$ cat config.mk
export PLATFORM = asap7
export DESIGN_NAME = fir_xifu_ringfile
export DESIGN_NICKNAME = d
export VERILOG_FILES = /design/src/rtl/fir_xifu_ringfile.sv
export SDC_FILE = /design/constraint.sdc
export NUM_CORES = 1
export LEC_CHECK = 0
export BUFFER_PORTS_ARGS = -buffer_cell BUFx2_ASAP7_75t_R
export CORE_MARGIN = 1
export CORE_UTILIZATION = 60
export CORNER = TC
export DETAILED_ROUTE_END_ITERATION = 8
export PLACE_DENSITY = 0.89
export SLEW_MARGIN = 20
export SYNTH_ARGS = -nofsm -noshare
export SYNTH_HDL_FRONTEND = slang
export SYNTH_SLANG_ARGS = --single-unit
$ cat constraint.sdc
# times in ps, capacitances in fF
create_clock -name clk_i -period 1440 [get_ports clk_i]
set_input_delay 144 -clock clk_i [delete_from_list [all_inputs] [get_ports clk_i]]
set_output_delay 144 -clock clk_i [all_outputs]
set_load 2 [all_outputs]
$ cat src/rtl/fir_xifu_ringfile.sv
`default_nettype none
// ============================================================================
// fir_xifu_ringfile : XIFU register file with a run-time circular ring window
//                     that behaves as a FIR sample delay line.
// Revision          : 1.0
// ============================================================================
module fir_xifu_ringfile #(
  parameter int NB_REGS    = 8,
  parameter int DATA_WIDTH = 32,
  localparam int IW        = $clog2(NB_REGS)
) (
  input  logic                  clk_i,
  input  logic                  rst_ni,
  input  logic                  cfg_valid_i,
  input  logic [IW-1:0]         cfg_base_i,
  input  logic [IW:0]           cfg_len_i,
  input  logic [4:0]            rs1_i,
  input  logic [4:0]            rs2_i,
  input  logic [4:0]            rd_i,
  output logic [DATA_WIDTH-1:0] op_a_o,
  output logic [DATA_WIDTH-1:0] op_b_o,
  output logic [DATA_WIDTH-1:0] op_c_o,
  input  logic                  wb_write_i,
  input  logic                  wb_push_i,
  input  logic [4:0]            wb_rd_i,
  input  logic [DATA_WIDTH-1:0] wb_result_i,
  output logic                  ring_en_o,
  output logic [IW-1:0]         head_o,
  output logic [IW:0]           fill_o,
  output logic                  cfg_err_o
);

  logic [DATA_WIDTH-1:0] regs_q [NB_REGS];
  logic [DATA_WIDTH-1:0] regs_d [NB_REGS];
  logic [IW-1:0]         base_q, base_d, head_q, head_d;
  logic [IW:0]           len_q, len_d, fill_q, fill_d;
  logic                  cfg_err_q, cfg_err_d;

  logic [IW-1:0] rs1_phys, rs2_phys, rd_phys, wr_phys, last_log;
  logic          ring_push, cfg_ok;
  logic [IW+1:0] cfg_end;

  // Rotated window lookup; s stays below 2*len so one conditional subtract suffices.
  function automatic logic [IW-1:0] phys(input logic [IW-1:0] r,
                                         input logic [IW-1:0] base,
                                         input logic [IW:0]   len,
                                         input logic [IW-1:0] head);
    logic [IW:0] rw, off, s;
    rw   = {1'b0, r};
    off  = '0;
    s    = '0;
    phys = r;
    if ((len != '0) && (rw >= {1'b0, base}) && (rw < ({1'b0, base} + len))) begin
      off = rw - {1'b0, base};
      s   = off + {1'b0, head};
      if (s >= len) s = s - len;
      phys = base + s[IW-1:0];
    end
  endfunction

  generate
    if (IW < 5) begin : g_unused_idx
      logic unused_idx_hi;
      assign unused_idx_hi = ^{rs1_i[4:IW], rs2_i[4:IW], rd_i[4:IW], wb_rd_i[4:IW]};
    end
  endgenerate

  always_comb begin
    ring_push = wb_write_i && wb_push_i && (len_q != '0);
    // base+len never exceeds NB_REGS, so the IW-bit wrap yields the true last index.
    last_log  = base_q + len_q[IW-1:0] - IW'(1);
    rs1_phys  = phys(rs1_i[IW-1:0], base_q, len_q, head_q);
    rs2_phys  = phys(rs2_i[IW-1:0], base_q, len_q, head_q);
    rd_phys   = phys(rd_i[IW-1:0], base_q, len_q, head_q);
    wr_phys   = ring_push ? phys(last_log, base_q, len_q, head_q)
                          : phys(wb_rd_i[IW-1:0], base_q, len_q, head_q);
    cfg_end   = {2'b00, cfg_base_i} + {1'b0, cfg_len_i};
    cfg_ok    = (cfg_end <= (IW+2)'(NB_REGS));
  end

  always_comb begin
    op_a_o = (wb_write_i && (wr_phys == rs1_phys)) ? wb_result_i : regs_q[rs1_phys];
    op_b_o = (wb_write_i && (wr_phys == rs2_phys)) ? wb_result_i : regs_q[rs2_phys];
    op_c_o = (wb_write_i && (wr_phys == rd_phys))  ? wb_result_i : regs_q[rd_phys];
  end

  always_comb begin
    regs_d    = regs_q;
    base_d    = base_q;
    len_d     = len_q;
    head_d    = head_q;
    fill_d    = fill_q;
    cfg_err_d = 1'b0;

    if (wb_write_i) regs_d[wr_phys] = wb_result_i;

    if (ring_push) begin
      head_d = (head_q == '0) ? (len_q[IW-1:0] - IW'(1)) : (head_q - IW'(1));
      fill_d = (fill_q >= len_q) ? len_q : (fill_q + (IW+1)'(1));
    end

    // An accepted configuration wins over the push's pointer update.
    if (cfg_valid_i) begin
      if (cfg_ok) begin
        base_d = cfg_base_i;
        len_d  = cfg_len_i;
        head_d = '0;
        fill_d = '0;
      end else begin
        cfg_err_d = 1'b1;
      end
    end
  end

  always_ff @(posedge clk_i or negedge rst_ni) begin
    if (!rst_ni) begin
      for (int i = 0; i < NB_REGS; i++) regs_q[i] <= '0;
      base_q    <= '0;
      len_q     <= '0;
      head_q    <= '0;
      fill_q    <= '0;
      cfg_err_q <= 1'b0;
    end else begin
      regs_q    <= regs_d;
      base_q    <= base_d;
      len_q     <= len_d;
      head_q    <= head_d;
      fill_q    <= fill_d;
      cfg_err_q <= cfg_err_d;
    end
  end

  assign ring_en_o = (len_q != '0);
  assign head_o    = head_q;
  assign fill_o    = fill_q;
  assign cfg_err_o = cfg_err_q;

endmodule
`default_nettype wire

Word-level counts from Yosys, hierarchy flattened
Cells that the tools add are included.
{"block": "op_classes", "addsub": 27, "multipliers": 0, "div_mod_pow": 0, "order_cmp": 22, "n_eq_ne": 3, "shifts": 0, "muxes": 41, "bitwise": 4, "n_reduce_logical": 19}
{"operator": "two-way mux 32 bit", "n": 10}
{"operator": "binary-select mux 32 bit (select 3 bit)", "n": 3}
{"operator": "bitwise mux 256 bit", "n": 1}
{"operator": "demux 32 bit (select 3 bit)", "n": 1}
{"operator": "two-way mux 3 bit", "n": 20}
{"operator": ">= comparator 4 bit", "n": 6}
{"operator": "adder 4 x 3 -> 4 bit", "n": 5}
{"operator": "< comparator 3 x 4 -> 1 bit", "n": 5}
{"operator": "subtractor 3 x 3 -> 4 bit", "n": 5}
{"operator": "adder 3 bit", "n": 6}
{"operator": ">= comparator 4 bit (second input constant)", "n": 4}
{"operator": "logical AND 1 bit", "n": 16}
{"operator": "two-way mux 4 bit", "n": 4}
{"operator": "NOT 3 -> 4 bit", "n": 4}
{"operator": ">= comparator 3 bit", "n": 5}
{"operator": "subtractor 3 bit", "n": 5}
{"operator": "== test 3 bit", "n": 3}
{"operator": "subtractor 3 x 1 -> 3 bit (second input constant)", "n": 3}
{"operator": "adder 3 x 4 -> 5 bit", "n": 1}
{"operator": "less-or-equal comparator 5 x 4 -> 1 bit (second input constant)", "n": 1}
{"operator": "adder 3 x 4 -> 4 bit", "n": 1}
{"operator": "adder 4 x 1 -> 4 bit (second input constant)", "n": 1}
{"operator": "< comparator 4 x 1 -> 1 bit (second input constant)", "n": 1}
{"operator": "nonzero test 4 bit", "n": 1}
{"operator": "3 further kinds", "n": 4}
{"block": "totals", "register_bits": 271, "latchBits": 0, "ram_bits": 0, "rom_bits": 0, "in_bits": 64, "out_inout_bits": 105, "elab_cells": 129, "mem_count": 0}

Longest topological paths before layout
Gate-level depths: netlist of the first run.
{"block": "depth", "ltp_word": 16, "depth_mapped": 26, "mapped_depth_nobuf": 22}

Least setup slack after synthesis of the first run
Ideal clock, no wire load.
{"block": "synth_path", "kind": "register to output", "from": "register base_q[1]", "to": "output op_a_o[10]", "arrival_time_ps": 936.1, "required_ps": 1296.0, "path_slack_ps": 359.9, "stages_incl_launch_ff": 26, "n_path_buf": 3, "cell_sequence": "DFFASRHQNx1 -> BUFx2 -> XNOR2x2 -> XOR2x2 -> INVx1 -> FAx1 -> INVx1 -> FAx1 -> FAx1 -> INVx1 -> FAx1 -> INVx1 -> MAJx2 -> OR3x1 -> AO21x1 -> FAx1 -> XNOR2x2 -> AND3x1 -> OR4x1 -> AO21x1 -> NAND2x1 -> XNOR2x2 -> OR4x1 -> BUFx6f -> BUFx12f -> AO31x2"}
{"block": "synth_via", "elab_chain_cells": 13, "elab_cells_between_ends": 47, "classes_between": "add/sub (15); order compare (9); eq/ne (1); mux (14); bitwise (1); reduce/logical (7)"}
{"item": "start: declaration", "line": "35", "source": "logic [IW-1:0] base_q, base_d, head_q, head_d;"}
{"item": "start signal: assignment", "line": "125", "source": "base_q <= base_d;"}
{"item": "adder 3 bit", "line": "71", "source": "last_log = base_q + len_q[IW-1:0] - IW'(1);"}
{"item": "subtractor 3 x 1 -> 3 bit", "line": "71"}
{"item": "subtractor 3 x 3 -> 4 bit", "line": "54", "source": "off = rw - {1'b0, base};"}
{"item": "adder 4 x 3 -> 4 bit", "line": "55", "source": "s = off + {1'b0, head};"}
{"item": ">= comparator 4 bit or subtractor 3 bit (tied branches)", "line": "56", "source": "if (s >= len) s = s - len;"}
{"item": "two-way mux 3 bit", "line": "56"}
{"item": "two-way mux 3 bit", "line": "53", "source": "if ((len != '0) && (rw >= {1'b0, base}) && (rw < ({1'b0, base} + len))) begin"}
{"item": "adder 3 bit", "line": "57", "source": "phys = base + s[IW-1:0];"}
{"item": "two-way mux 3 bit", "line": "53"}
{"item": "two-way mux 3 bit", "line": "75", "source": "wr_phys = ring_push ? phys(last_log, base_q, len_q, head_q)"}
{"item": "== test 3 bit", "line": "82", "source": "op_a_o = (wb_write_i && (wr_phys == rs1_phys)) ? wb_result_i : regs_q[rs1_phys];"}
{"item": "logical AND 1 bit", "line": "82"}
{"item": "two-way mux 32 bit (*)", "line": "82"}
{"item": "end: declaration", "line": "20", "source": "output logic [DATA_WIDTH-1:0] op_a_o,"}
Every way passes the cells marked *; elsewhere a longest branch is shown, timed or not. The select of a mux whose other input is x is not followed.

Final worst setup path of the first run
{"block": "layout_path", "from": "register base_q[1]", "to": "output op_c_o[6]"}
{"block": "layout_via", "elab_chain_cells": 13, "elab_cells_between_ends": 47, "classes_between": "add/sub (15); order compare (9); eq/ne (1); mux (14); bitwise (1); reduce/logical (7)"}
{"item": "adder 3 bit", "line": "71"}
{"item": "subtractor 3 x 1 -> 3 bit", "line": "71"}
{"item": "subtractor 3 x 3 -> 4 bit", "line": "54"}
{"item": "adder 4 x 3 -> 4 bit", "line": "55"}
{"item": ">= comparator 4 bit or subtractor 3 bit (tied branches)", "line": "56"}
{"item": "two-way mux 3 bit", "line": "56"}
{"item": "two-way mux 3 bit", "line": "53"}
{"item": "adder 3 bit", "line": "57"}
{"item": "two-way mux 3 bit", "line": "53"}
{"item": "two-way mux 3 bit", "line": "75"}
{"item": "== test 3 bit", "line": "84", "source": "op_c_o = (wb_write_i && (wr_phys == rd_phys)) ? wb_result_i : regs_q[rd_phys];"}
{"item": "logical AND 1 bit", "line": "84"}
{"item": "two-way mux 32 bit (*)", "line": "84"}
{"item": "end: declaration", "line": "22", "source": "output logic [DATA_WIDTH-1:0] op_c_o,"}
Marks and branches as above.

==> results of run 1 <==
kinds of logic (layout without fill, tap and decap cells):
kind of cell               after synthesis  count (layout)  share of synthesized area
buffers and inverters                  467             367                    0.08364
AOI/OAI and AO/OA                     1090            1090                     0.3709
other                                    1             271                  0.0001130
DFF                                    271             271                     0.2655
xor gates and xnor gates                46              46                    0.01906
adders and majority gates               45              45                    0.02091
and+or+nand+nor                        990             990                     0.2399
stage by stage:
| step | area (sq um) | hold slack, ps | setup slack (ps) |
|---|---|---|---|
| finish | 403.9 | 48.43 | 54.94 |
| global route | 403.9 | 47.24 | 33.41 |
| CTS | 402.2 | 53.74 | 72.19 |
| detailed placement | 395.3 | 76.39 | 174.9 |
| global placement | 395.3 | 74.06 | 195.3 |
| floorplan | 398.8 | 69.44 | 359.9 |
worst max path at each step:
stage,startpoint,to,slack [ps],depth (start not counted)
2_1_floorplan,base_q[1],op_a_o[10],360,25
3_3_place_gp,base_q[1],op_c_o[4],195,21
3_5_place_dp,base_q[1],op_c_o[4],175,21
4_1_cts,base_q[1],op_c_o[4],72,21
5_1_grt,base_q[1],op_c_o[14],33,22
6_report,base_q[1],op_c_o[6],55,22
per-layer routing:
layer	track usage	up-vias
M5	0.04269	28
M1	-	10590
M7	0.0005171	-
M4	0.06813	533
M6	0	10
M2	0.3660	17140
M3	0.3608	4115
synthesized netlist by cell type (15+ instances only):
library cell / n
AND4x1: 73
MAJx2: 15
AND2x2: 49
BUFx2: 296
AND5x1: 35
AND3x1: 89
FAx1: 30
AO31x2: 66
XOR2x2: 15
AOI211x1: 168
BUFx3: 30
NOR2x1: 113
OR3x1: 91
OA211x2: 237
OA21x2: 194
AO21x1: 266
AO211x2: 71
INVx1: 122
DFFASRHQNx1: 271
NAND2x1: 442
AO32x1: 34
NAND3x1: 41
XNOR2x2: 31
OR4x1: 38
final cells by class:
class	count	area [sq um]	share of cell area
clock buffer	25	6.167	0.01527
clock inverter	5	0.6998	0.001733
inverter	123	5.395	0.01336
multi-input combinational	2171	251.9	0.6238
sequential	271	102.7	0.2544
tap	233	6.794	0.01682
tie	271	11.85	0.02935
timing repair buffer	214	18.30	0.04531
registers in the layout, summed over array words and instances (netlist names):
register / count
regs_q: 256
fill_o: 4
len_q: 4
base_q: 3
head_o: 3
cfg_err_o: 1
==> flow_metrics.env, run 1 <==
export IMPL_final_hold_viol_count=0
export IMPL_wl_m3_um=5533
export IMPL_slowest_delay_ps=122
export IMPL_cp_required_ps=1296
export IMPL_drt_iter0_drc=1114
export IMPL_yosys_top_cells_area="DFFASRHQNx1 27%, NAND2x1 10%, AOI211x1 7.6%"
export IMPL_hpwl_um=6230
export IMPL_fin_crit_sh=0.9618
export IMPL_routed_top_layer="M7"
export IMPL_utilization=0.6351
export IMPL_worstPathMaxFanout=19
export IMPL_ant_nets=0
export IMPL_dr_pass1_iters=5
export IMPL_fin_nets=3163
export IMPL_n_fill_cell=2962
export IMPL_path_clk_slew_ps=17
export IMPL_clock_skew_ps=7.775
export IMPL_overflow=0
export IMPL_cts_buffer_depth=3
export IMPL_routedWlPerCell_um=3.384
export IMPL_cp_cell_sequence="INVx1, FAx1, OA21x2, OAI22x1, FAx1, MAJx2, MAJx2, NAND2x1, XNOR2x2, NAND2x1, FAx1, XNOR2x2, XNOR2x2, AND3x1, OR4x1, OAI21x1, AND3x1, NOR3x1, NAND3x1, BUFx3, AO32x1, BUFx2"
export IMPL_cts_setup_buffers=0
export IMPL_wl_m2_um=2777
export IMPL_worstMarginPinSlew_ps=355.1
export IMPL_start_util=0.6085
export IMPL_critPathCaptureType="primary output"
export IMPL_drc=0
export IMPL_cts_buffers=17
export IMPL_seq_area_frac_synth=0.2655
export IMPL_grt_pass1_vias=29400
export IMPL_netlist_area_sq_um=387.0
export IMPL_drv_slew=42
export IMPL_dp_cells=3276
export IMPL_crit_type="reg2out"
export IMPL_cts_tree="done"
export IMPL_die_w_um=27.40
export IMPL_setup_viol=0
export IMPL_status="finished, violations left"
export IMPL_layout_common_cells="442 x NAND2x1, 271 x DFFASRHQNx1, 271 x TIEHIx1, 263 x AO21x1, 237 x OA211x2"
export IMPL_yosysWarnings=1
export IMPL_io_pins=169
export IMPL_hold_class="in2async"
export IMPL_clockRootBuffer="BUFx8"
export IMPL_async_flop_share=1.000
export IMPL_fmax_ghz=0.7220
export IMPL_clock_sinks=271
export IMPL_layout_commonest_cell="NAND2x1"
export IMPL_cts_resized=0
export IMPL_fin_crit_ps=1385
export IMPL_dr_total_vias=32410
export IMPL_rsz0062_at_grt="no"
export IMPL_die_area_sq_um=750.5
export IMPL_n_antenna_cell=0
export IMPL_synth_area_leader_cell="DFFASRHQNx1"
export IMPL_ctsHoldBuffers=0
export IMPL_drive_above_1_share=0.3088
export IMPL_grt_pass1_wl_um=16560
export IMPL_ys_types=46
export IMPL_grt_max_degree=133
export IMPL_worstPathArrival_ps=1241
export IMPL_relSlewSlack=-0.1098
export IMPL_die_h_um=27.40
export IMPL_place_congestion=0.6067
export IMPL_routed_wl_um=11210
export IMPL_crit_buf_inv=3
export IMPL_r2r_end="regs_q[110]"
export IMPL_violations="slew limit"
export IMPL_clk_latency_ps=92
export IMPL_setup_tns_ps=0
export IMPL_yosysTopAreaCellShare=0.2655
export IMPL_dr_wl_m4_um=2431
export IMPL_rows=93
export IMPL_crit_family="adder cells"
export IMPL_fp_coreArea_sq_um=635.9
export IMPL_rrSetupSlack_ps=316
export IMPL_synth_main_ff_cell="DFFASRHQNx1"
export IMPL_track_usage=0.1717
export IMPL_cts_htree_levels=1
export IMPL_maxCapViolCount=0
export IMPL_syn_inst=2910
export IMPL_reg2reg_depth=23
export IMPL_synth_seq_cells=271
export IMPL_area_growth_pct=4.363
export IMPL_fin_cells=3313
export IMPL_slowest_stage="DFFASRHQNx1"
export IMPL_io_buffers=160
export IMPL_crit_reg2reg_launch="base_q[1]"
export IMPL_critPathLaunchType="register"
export IMPL_vias_per_cell=9.782
export IMPL_synth_area_per_cell_sq_um=0.1330
Power of run 1 is left out: the tool's default activity adds up to more than one toggle a clock period on the data nets, which glitch-free logic cannot reach.
==> run 2, diff against run 1 <==
==> constraint.sdc (replaced) <==
# times in ps, capacitances in fF
create_clock -name clk_i -period 1440 [get_ports clk_i]
set_input_delay 72 -clock clk_i [delete_from_list [all_inputs] [get_ports clk_i]]
set_output_delay 72 -clock clk_i [all_outputs]
set_load 2 [all_outputs]
==> run 2 against run 1 <==
Against the previous run:
- the run still ends with slew limit unresolved
- non-clock buffer count unchanged
- register-to-register slack worse by 33 ps
- hold slack worse by 43 ps
- clock-buffer cell count up 3
==> flow_metrics.env, run 2 (synthesis gave the netlist of run 1 again) <==
export IMPL_status="finished, violations left"
export IMPL_violations="slew limit"
export IMPL_place_congestion=0.6273
export IMPL_worstMarginPinSlew_ps=416.6
export IMPL_fin_nets=3164
export IMPL_critPathCaptureType="primary output"
export IMPL_drive_above_1_share=0.3095
export IMPL_maxCapViolCount=0
export IMPL_io_pins=169
export IMPL_routedWlPerCell_um=3.352
export IMPL_cp_cell_sequence="XNOR2x2, OR3x1, AND2x2, INVx1, FAx1, INVx1, FAx1, INVx1, FAx1, INVx1, MAJx2, OR3x1, AO21x1, FAx1, XNOR2x2, AND3x1, OR4x1, AO21x1, AND3x1, NOR3x1, NAND3x1, BUFx3, AO32x1, BUFx2"
export IMPL_regMostFlops="regs_q"
export IMPL_track_usage=0.1705
export IMPL_clk_latency_ps=90
export IMPL_cts_tree="done"
export IMPL_crit_type="reg2out"
export IMPL_dr_total_vias=32160
export IMPL_fin_crit_sh=0.9139
export IMPL_fmax_ghz=0.7599
export IMPL_worstPathArrival_ps=1244
export IMPL_path_clk_slew_ps=15
export IMPL_hold_class="in2reg"
export IMPL_cts_htree_levels=1
export IMPL_crit_family="simple AND/OR/NAND/NOR gates"
export IMPL_layout_commonest_cell="NAND2x1"
export IMPL_slowest_delay_ps=149
export IMPL_dr_pass1_iters=4
export IMPL_cts_resized=0
export IMPL_setup_tns_ps=0
export IMPL_gr_usage_m4=0.06614
export IMPL_critPathLaunchType="register"
export IMPL_layout_common_cells="442 x NAND2x1, 271 x DFFASRHQNx1, 271 x TIEHIx1, 262 x AO21x1, 237 x OA211x2"
export IMPL_hpwl_um=6218
export IMPL_final_hold_viol_count=0
export IMPL_n_antenna_cell=0
export IMPL_drv_slew=44
export IMPL_ctsHoldBuffers=3
export IMPL_worstPathMaxFanout=19
export IMPL_clockRootBuffer="BUFx8"
export IMPL_rsz0062_at_grt="no"
export IMPL_overflow=0
export IMPL_m3_usage=0.3534
export IMPL_io_buffers=160
export IMPL_slowest_stage="DFFASRHQNx1"
export IMPL_grt_busiest_layer="M2"
export IMPL_start_util=0.6085
export IMPL_drc=0
export IMPL_relSlewSlack=-0.3018
export IMPL_fp_coreArea_sq_um=635.9
export IMPL_cts_buffer_depth=3
export IMPL_rows=93
export IMPL_cts_buffers=18
export IMPL_cp_required_ps=1368
export IMPL_die_w_um=27.40
export IMPL_drt_iter0_drc=1077
export IMPL_crit_buf_inv=6
export IMPL_clock_skew_ps=9.263
export IMPL_fin_crit_ps=1316
export IMPL_utilization=0.6368
export IMPL_ant_nets=0
export IMPL_vias_per_cell=9.702
export IMPL_clock_sinks=271
export IMPL_largest_reg_flops=256
export IMPL_grt_pass1_vias=29160
export IMPL_grt_pass1_wl_um=16400
export IMPL_cts_setup_buffers=0
export IMPL_die_h_um=27.40
export IMPL_routed_wl_um=11110
export IMPL_die_area_sq_um=750.5
export IMPL_grt_use_m2=0.3663
export IMPL_setup_viol=0
export IMPL_area_growth_pct=4.642
export IMPL_grt_max_degree=142
[run 2: final timing paths]
kind	from	to	slack [ps]	depth (start not counted)
min in group asynchronous	rst_ni	len_q[3]	12	3
hold / removal	cfg_base_i[1]	base_q[1]	5	2
hold reg to reg	fill_o[1]	fill_o[1]	77	2
setup / recovery	base_q[2]	op_c_o[6]	124	24
setup reg to reg	base_q[2]	regs_q[106]	283	23
max in group asynchronous	rst_ni	regs_q[14]	1126	6
[run 2: per-layer routing]
metal  up-vias  wire (um)
M7           -          5
M6           5         12
M5          19        521
M4         569       2415
M3        4100       5428
M2       16880       2730
M1       10590          -
[run 2: metrics by stage]
step	std cells	hold slack (ps)	cell area [sq um]	setup WS (ps)
CTS	3311	1.577	403.4	150.5
global placement	3276	72.99	395.3	273.4
floorplan	3180	50.84	398.8	431.9
finish	3315	5.043	404.9	124.0
detailed placement	3276	76.26	395.3	252.1
global route	3315	1.595	404.9	102.4
[run 2: cell type report]
| class | count | area (sq um) |
|---|---|---|
| Sequential cell | 271 | 102.7 |
| Tap cell | 233 | 6.794 |
| Timing Repair Buffer | 214 | 18.37 |
| Multi-Input combinational cell | 2171 | 251.9 |
| Inverter | 123 | 5.395 |
| Fill cell | 2988 | 231.0 |
| Tie cell | 271 | 11.85 |
| Clock inverter | 4 | 0.5832 |
| Clock buffer | 28 | 7.275 |
Power of run 2 is left out for the same reason.
==> run 3, diff against run 2 <==
--- a/constraint.sdc
+++ b/constraint.sdc
@@ -3,3 +3,3 @@
 set_input_delay 72 -clock clk_i [delete_from_list [all_inputs] [get_ports clk_i]]
 set_output_delay 72 -clock clk_i [all_outputs]
-set_load 2 [all_outputs]
+set_load 5 [all_outputs]
==> run 3 against run 2 <==
Against the previous run:
- the run still ends with slew limit unresolved
- global-route usage decreased by 0.10 points
- highest routed layer unchanged
- first-iteration DRC count shrank 2.1%
- die area is the same
- setup slack got worse by 0.40 ps
- maximum frequency about the same
- register-to-register slack better by 2 ps
- critical path depth unchanged
- routed wire length down 0.34%
==> flow_metrics.env, run 3 (synthesis gave the netlist of run 1 again) <==
export IMPL_drt_iter0_drc=1054
export IMPL_overflow=0
export IMPL_die_area_sq_um=750.5
export IMPL_cts_buffers=17
export IMPL_layout_commonest_cell="NAND2x1"
export IMPL_cp_required_ps=1368
export IMPL_n_antenna_cell=0
export IMPL_vias_per_cell=9.669
export IMPL_fp_coreArea_sq_um=635.9
export IMPL_cp_cell_sequence="XNOR2x2, OR3x1, AND2x2, INVx1, FAx1, INVx1, FAx1, INVx1, FAx1, INVx1, MAJx2, OR3x1, AO21x1, FAx1, XNOR2x2, AND3x1, OR4x1, AO21x1, AND4x1, OA222x2, NAND3x1, BUFx3, AO31x2, BUFx2"
export IMPL_start_util=0.6085
export IMPL_slowest_stage="DFFASRHQNx1"
export IMPL_worstPathArrival_ps=1244
export IMPL_path_clk_slew_ps=16
export IMPL_fin_nets=3163
export IMPL_hold_class="in2reg"
export IMPL_grt_max_degree=142
export IMPL_worstMarginPinSlew_ps=557.1
export IMPL_reg2reg_depth=23
export IMPL_io_pins=169
export IMPL_slowest_delay_ps=147
export IMPL_area_growth_pct=4.171
export IMPL_violations="slew limit"
export IMPL_largest_reg_flops=256
export IMPL_hpwl_um=6215
export IMPL_clock_sinks=271
export IMPL_ant_nets=0
export IMPL_whs_path_depth=2
export IMPL_routedWlPerCell_um=3.347
export IMPL_worstPathMaxFanout=33
export IMPL_clockRootBuffer="BUFx8"
export IMPL_final_hold_viol_count=0
export IMPL_crit_reg2reg_launch="base_q[2]"
export IMPL_cts_setup_buffers=0
export IMPL_r2r_end="regs_q[116]"
export IMPL_setup_tns_ps=0
export IMPL_crit_type="reg2out"
export IMPL_fin_crit_sh=0.9142
export IMPL_dr_total_vias=32000
export IMPL_layout_common_cells="442 x NAND2x1, 271 x DFFASRHQNx1, 271 x TIEHIx1, 263 x AO21x1, 237 x OA211x2"
export IMPL_ctsHoldBuffers=3
export IMPL_die_w_um=27.40
export IMPL_routed_wl_um=11080
export IMPL_die_h_um=27.40
export IMPL_regMostFlops="regs_q"
export IMPL_rsz0062_at_grt="no"
export IMPL_dr_pass1_iters=7
export IMPL_fin_crit_ps=1316
export IMPL_setup_viol=0
export IMPL_maxCapViolCount=0
export IMPL_rows=93
export IMPL_critPathLaunchType="register"
export IMPL_cp_endpoint="op_b_o[12]"
export IMPL_cts_tree="done"
export IMPL_critPathCaptureType="primary output"
export IMPL_cts_resized=0
export IMPL_io_buffers=160
export IMPL_cts_buffer_depth=3
export IMPL_drv_slew=73
export IMPL_track_usage=0.1695
export IMPL_clk_latency_ps=91
export IMPL_fmax_ghz=0.7596
export IMPL_drive_above_1_share=0.3079
export IMPL_relSlewSlack=-0.7409
export IMPL_drc=0
export IMPL_rrSetupSlack_ps=286
export IMPL_status="finished, violations left"
export IMPL_place_congestion=0.6223
export IMPL_clock_skew_ps=8.753
export IMPL_grt_pass1_wl_um=16360
export IMPL_grt_pass1_vias=29110
export IMPL_critical_path_startpoint="base_q[2]"
export IMPL_cts_htree_levels=1
==> run 3: final cells by class <==
type                       instances  area (sq um)
clock buffer                      21         5.613
clock inverter                     5        0.7873
fill                            3005         232.8
inverter                         123         5.395
multi-input combinational       2171         251.9
sequential                       271         102.7
tap                              233         6.794
tie                              271         11.85
timing repair buffer             214         18.02
==> run 3: layer usage <==
layer,GRT usage,wire length (um),up-vias
M1,-,-,10580
M2,0.3624,2760,16790
M3,0.3580,5511,4105
M4,0.06604,2352,499
M5,0.03841,432,17
M6,0.0006565,10,6
M7,0.001108,8,-
==> run 3: per-stage QoR <==
step / instances / setup slack (ps) / instance area (sq um) / utilization / hold slack (ps)
final: 3309 / 123.6 / 403.1 / 0.6339 / 4.558
after global routing: 3309 / 103.0 / 403.1 / 0.6339 / 0.9181
after CTS: 3305 / 141.1 / 402.0 / 0.6321 / 0.4008
after detailed placement: 3276 / 242.3 / 395.3 / 0.6217 / 74.42
after global placement: 3276 / 261.0 / 395.3 / 0.6217 / 73.06
after floorplan: 3180 / 425.2 / 398.8 / - / 50.84
==> run 3: worst min path at each step <==
stage                  start        end  slack [ps]
3_5_place_dp       fill_o[2]  fill_o[2]          74
2_1_floorplan         rst_ni  base_q[0]          51
3_3_place_gp       fill_o[2]  fill_o[2]          73
5_1_grt        cfg_base_i[1]  base_q[1]         0.9
6_report       cfg_base_i[1]  base_q[1]           5
4_1_cts        cfg_base_i[1]  base_q[1]         0.4
==> run 3: worst max-delay path: cells and delay by family, from the launching register on <==
family / cells / cell delay (ps)
AO/OA/AOI/OAI: 4 / 202
XOR/XNOR: 2 / 114
adder cells (fa/ha/maj): 5 / 232
buffers and inverters: 6 / 184
flip-flops: 1 / 147
AND/OR/NAND/NOR: 7 / 250
Power of run 3 is left out for the same reason.
